`src/rtl/irq_pending.sv`:
```
// Sticky request-capture stage feeding the priority encoder: pending bits, per-source mask, ack clear.
// Define IRQ_PENDING_EDGE_EN for rising-edge capture with overflow tracking; default is level capture.
module irq_pending #(
  parameter int WIDTH = 8,
  parameter int IW    = $clog2(WIDTH)
) (
  input  logic                       clk,
  input  logic                       rst_n,
  input  logic [WIDTH-1:0]           req_in,
  input  logic [WIDTH-1:0]           mask,
  input  logic                       ack,
  input  logic [IW-1:0]              ack_idx,
  input  logic                       clr,
  output logic [WIDTH-1:0]           pend_vec,
  output logic                       irq,
  output logic [$clog2(WIDTH+1)-1:0] pend_cnt,
  output logic [WIDTH-1:0]           ovf
);

  localparam int CW = $clog2(WIDTH + 1);

  logic [WIDTH-1:0] pending;
  logic [WIDTH-1:0] evt;
  logic [WIDTH-1:0] ackv;
  logic [WIDTH-1:0] pending_next;
  logic [CW-1:0]    cnt_next;

`ifdef IRQ_PENDING_EDGE_EN
  logic [WIDTH-1:0] req_q;

  always_ff @(posedge clk or negedge rst_n) begin
    if (!rst_n) begin
      req_q <= '0;
    end else begin
      req_q <= req_in;
    end
  end

  assign evt = req_in & ~req_q;

  // A new event on a bit that is still pending and not being serviced this cycle is a lost request.
  always_ff @(posedge clk or negedge rst_n) begin
    if (!rst_n) begin
      ovf <= '0;
    end else if (clr) begin
      ovf <= '0;
    end else begin
      ovf <= ovf | (evt & pending & ~ackv);
    end
  end
`else
  assign evt = req_in;
  assign ovf = '0;
`endif

  // Indices at or above WIDTH match no source, so such an ack changes nothing.
  always_comb begin
    ackv = '0;
    for (int i = 0; i < WIDTH; i++) begin
      ackv[i] = ack && (ack_idx == IW'(i));
    end
  end

  assign pending_next = clr ? '0 : ((pending & ~ackv) | evt);

  always_ff @(posedge clk or negedge rst_n) begin
    if (!rst_n) begin
      pending <= '0;
    end else begin
      pending <= pending_next;
    end
  end

  assign pend_vec = pending & mask;
  assign irq      = |pend_vec;

  always_comb begin
    cnt_next = '0;
    for (int i = 0; i < WIDTH; i++) begin
      cnt_next = cnt_next + CW'(pend_vec[i]);
    end
  end

  always_ff @(posedge clk or negedge rst_n) begin
    if (!rst_n) begin
      pend_cnt <= '0;
    end else begin
      pend_cnt <= cnt_next;
    end
  end

endmodule
```
`config.mk`:
```
export PLATFORM = ihp-sg13g2
export DESIGN_NAME = irq_pending
export DESIGN_NICKNAME = d
export VERILOG_FILES = /design/src/rtl/irq_pending.sv
export SDC_FILE = /design/constraint.sdc
export NUM_CORES = 1
export LEC_CHECK = 0
export BUFFER_PORTS_ARGS = -buffer_cell sg13g2_buf_4
export CORE_AREA = 35 35 98 101
export CTS_CLUSTER_SIZE = 8
export DETAILED_ROUTE_END_ITERATION = 12
export DIE_AREA = 0 0 133 136
export GPL_ROUTABILITY_DRIVEN = 0
export PLACE_DENSITY = 0.62
export SETUP_SLACK_MARGIN = 0.02
export SLEW_MARGIN = 10
export SYNTH_ARGS = -nofsm -noshare
export SYNTH_HDL_FRONTEND = slang
export SYNTH_SLANG_ARGS = --single-unit
```
`constraint.sdc`:
```
create_clock -name clk -period 2.5 [get_ports clk]
set_input_delay 0.375 -clock clk [delete_from_list [all_inputs] [get_ports clk]]
set_output_delay 0.375 -clock clk [all_outputs]
set_load 0.01 [all_outputs]
```
### Yosys cells after proc, flatten, opt, wreduce, memory -nomap -nowiden

Cells that the tools add are included.

* $add $sub $neg: 7
* multipliers: 0
* divide/modulo/power cells: 0
* order comparisons: 0
* equality and inequality tests: 7
* shift-type cells: 0
* multiplexer cells: 1
* bitwise gates (word level): 4
* reduce and logical (&&, ||, !) cells: 10

Operator list (number)
* 4-bit by 1-bit adder with 4-bit output: 4
* 8-bit AND: 2
* 3-bit equality test, second input constant: 4
* 1-bit logical AND: 8
* 8-bit two-way mux: 1
* 8-bit NOT: 1
* 8-bit OR: 1
* 8-bit OR reduction: 1
* 3-bit by 2-bit equality test with 1-bit output, second input constant: 2
* 3-bit by 1-bit adder with 4-bit output: 1
* 2-bit by 1-bit adder with 3-bit output: 1
* 3-bit by 1-bit equality test with 1-bit output, second input constant: 1
* 3-bit zero test: 1
* 1-bit by 1-bit adder with 2-bit output: 1

* register bits after elaboration: 12
* bits in latches: 0
* bits in writable memories: 0
* bits in read-only memories: 0
* bits of input ports: 23
* output and inout bits: 21
* memories: 0

### Depth between registers and ports, before layout

* word-level depth: 8
* depth in mapped cells: 7
* mapped depth without buffers: 7

### Worst setup path after synthesis

No wires, ideal clock.

* kind: input-to-reg
* from: in mask[2]
* to: reg pend_cnt[1]
* library setup time: 0.127 ns
* data arrival time: 1.299 ns
* setup slack: 1.074 ns
* stages on the path: 7
* buffers on the path: 0
* cells stage by stage: and2_2 xnor2_1 xnor2_1 xnor2_1 o21ai_1 xnor2_1 xnor2_1

* longest elaborated chain between the ends: 7

RTL lines
* start, declared: RTL line 10 `input logic [WIDTH-1:0] mask,`
* 8-bit AND: RTL line 74 `assign pend_vec = pending & mask;`
* 2-bit by 1-bit adder with 3-bit output: RTL line 80 `cnt_next = cnt_next + CW'(pend_vec[i]);`
* 3-bit by 1-bit adder with 4-bit output: RTL line 80
* 4-bit by 1-bit adder with 4-bit output (4 in series): RTL line 80
* named net cnt_next[1]: RTL line 26 `logic [CW-1:0] cnt_next;`
* end signal, assigned: RTL line 88 `pend_cnt <= cnt_next;`
* end, declared: RTL line 16 `output logic [$clog2(WIDTH+1)-1:0] pend_cnt,`

The timed path passes the listed nets, and every way through them passes these cells.

### Worst setup path in the final report

Ends and elaborated chain as after synthesis.

==> metrics.yaml <==
status: "completed"
overflow: 0
antenna_found_initial: 0
wl_per_cell_um: 29.25
worst-slew-pin-transition_ns: 0.2656
initial_core_util: 0.3402
dpl.cell_count: 127
synth-compound-area-share: 0.1515
ios: 44
dieArea_sq_mm: 0.01809
hold_viol: 0
critPathKind: "input pin to register"
final_nets: 155
holdPathStages: 2
area_growth_pct: 41.37
syn_area_sq_mm: 0.001294
placed_area_sq_mm: 0.001802
syn_inst: 92
post-route-min-period_ns: 1.416
post-route-period-util: 0.5664
port_buffers: 35
syn_area_per_cell_sq_um: 14.06
ys.flop_type: "dfrbpq_1"
grt_first_pass_wirelength_mm: 5.371
crit_path_end_kind: "register"
drive_gt1_frac: 0.3154
metal3_wirelength_mm: 1.565
powerDensity_mw_per_mm2: 244.9
wirelength_mm: 3.803
max_freq_mhz: 706.2
rsz0062_at_grt: "false"
metal4_length_um: 22
design.core.area_sq_mm: 0.003803
ant_nets: 0
clk_latency_ns: 0.17
yosysSeqAreaShare: 0.4544
min_path_type: "register to register"
wl_metal2_mm: 2.215
synth_simple_gate_area_share: 0.1921
synthXorXnorAreaFrac: 0.1010
clock_skew_ns: 0.007523
synth_seq_cells: 12
stdcell_count: 130
r2r-start: "pending[2]"
synth_top_area_frac: 0.4544
hold_start: "pending[2]"
synth.largest_area_cell: "dfrbpq_1"
r2r_setup_slack_ns: 1.14
cts_setup_buffers: 0
slew_headroom: 0.8941
grt_usage: 0.02895
grt_max_degree: 9
cp_max_fo: 4
ff_latch_area_sq_um: 587.9
hold_end: "pending[2]"
cts_max_level: 1
clockBufferDepth: 2
clock-root-buffer: "buf_2"
synth_comb_area_leader: "simple AND/OR/NAND/NOR gates"
drv_slew: 0
multi_input_area_sq_um: 575.2
drc_errors: 0
required_ns: 2.55
clk_pin_slew_worst_paths_ns: 0.07
p_leak_nw: 133.0
cts_resized: 0
drv_fanout: 0
synth_common_cells: "dfrbpq_1, inv_1, o21ai_1"
reg2reg_depth: 7
stdcell_area_sq_mm: 0.001829
clock-sinks: 12
yosysWarningCount: 1
synth.distinct_cells: 19
drt-vias-per-instance: 4.900
max-cap-violations: 0
diodes: 0
fp.dieH_um: 136
setup_viol: 0
die_x_um: 133
nWellTaps: 0
first_pass_iters: 3
cts_inserted_buffers: 3
fp-row-count: 16
synth_area_leaders: "dfrbpq_1, xnor2_1, o21ai_1, a21oi_1, inv_1"
cts_tree: "done"
worstReg2RegEnd: "pend_cnt[1]"
grt_pass1_vias: 686
hold_buffers: 0
drt_iter0_markers: 32
vias: 637
hpwl_mm: 3.438
nFillCells: 245
peakVddDrop_mv: 1.710
synthMuxAreaShare: 0
worst_ep_arrival_time_ns: 1.47
setup.worst_path.start_class: "input pin"
fin_tns_setup_ns: 0
-- power breakdown --
group	switching, mW	internal [mW]
registers	0.00494	0.281
logic	0.0444	0.0533
clock network	0.0401	0.0241
-- cells by family (layout without fill, tap and decap cells) --
group | Yosys count | in the layout
and+or+nand+nor | 29 | 29
AOI/OAI and AO/OA | 21 | 21
buffers and inverters | 20 | 51
DFF | 12 | 12
xor gates and xnor gates | 9 | 9
other | 1 | 8
-- registers in the layout (all words and copies together) (netlist names) --
register and flops:
pending 8, pend_cnt 4
-- routing by layer --
metal,vias up,share of wire,global-route usage
Metal5,-,0,0
Metal4,0,0.0058,0
Metal3,6,0.41,0.04417
Metal2,266,0.58,0.07530
Metal1,365,-,-
-- stage by stage --
stage | hold slack, ns | power (mW) | utilization | worst slack, ns
floorplan | 0.2775 | 0.3359 | - | 1.074
detailed placement | 0.2942 | 0.3904 | 0.4738 | 0.9068
global route | 0.3354 | 0.4680 | 0.4809 | 0.9679
CTS | 0.3164 | 0.4541 | 0.4809 | 1.096
finish | 0.3154 | 0.4479 | 0.4809 | 1.084
global placement | 0.2944 | 0.3893 | 0.4738 | 0.9724
-- placed cells by master, fill, tap and decap left out --
| master | instances |
|---|---|
| buf_4 | 35 |
| inv_1 | 12 |
| o21ai_1 | 12 |
| dfrbpq_1 | 12 |
| nand2_1 | 8 |
| a21oi_1 | 8 |
| xnor2_1 | 8 |
| tielo | 8 |
| nor2_1 | 7 |
| and2_1 | 3 |
| nand2b_1 | 3 |
| buf_2 | 3 |
| and2_2 | 2 |
| or2_1 | 2 |
| nand2_2 | 1 |
| nor4_1 | 1 |
| and3_1 | 1 |
| a221oi_1 | 1 |
| nand4_1 | 1 |
| xor2_1 | 1 |
| buf_1 | 1 |
-- worst max-delay path: stages --
cell and delay, ns:
buf_4 0.06, and2_2 0.12, xnor2_1 0.10, xnor2_1 0.18, xnor2_1 0.15, o21ai_1 0.22
xnor2_1 0.15, xnor2_1 0.11
-- final cells by class --
class,count,share of cell area
Clock buffer,3,0.01488
Inverter,12,0.03571
Multi-Input combinational cell,59,0.3145
Sequential cell,12,0.3214
Tie cell,8,0.03175
Timing Repair Buffer,36,0.2817
-- worst max path at each step --
stage / from / slack [ns] / endpoint
3_3_place_gp: mask[2] / 0.97 / pend_cnt[1]
4_1_cts: mask[2] / 1.10 / pend_cnt[1]
6_report: mask[2] / 1.08 / pend_cnt[1]
3_5_place_dp: mask[2] / 0.91 / pend_cnt[1]
2_1_floorplan: mask[2] / 1.07 / pend_cnt[1]
5_1_grt: mask[2] / 0.97 / pend_cnt[1]
Note: power is estimated with default switching activity, not from simulation.
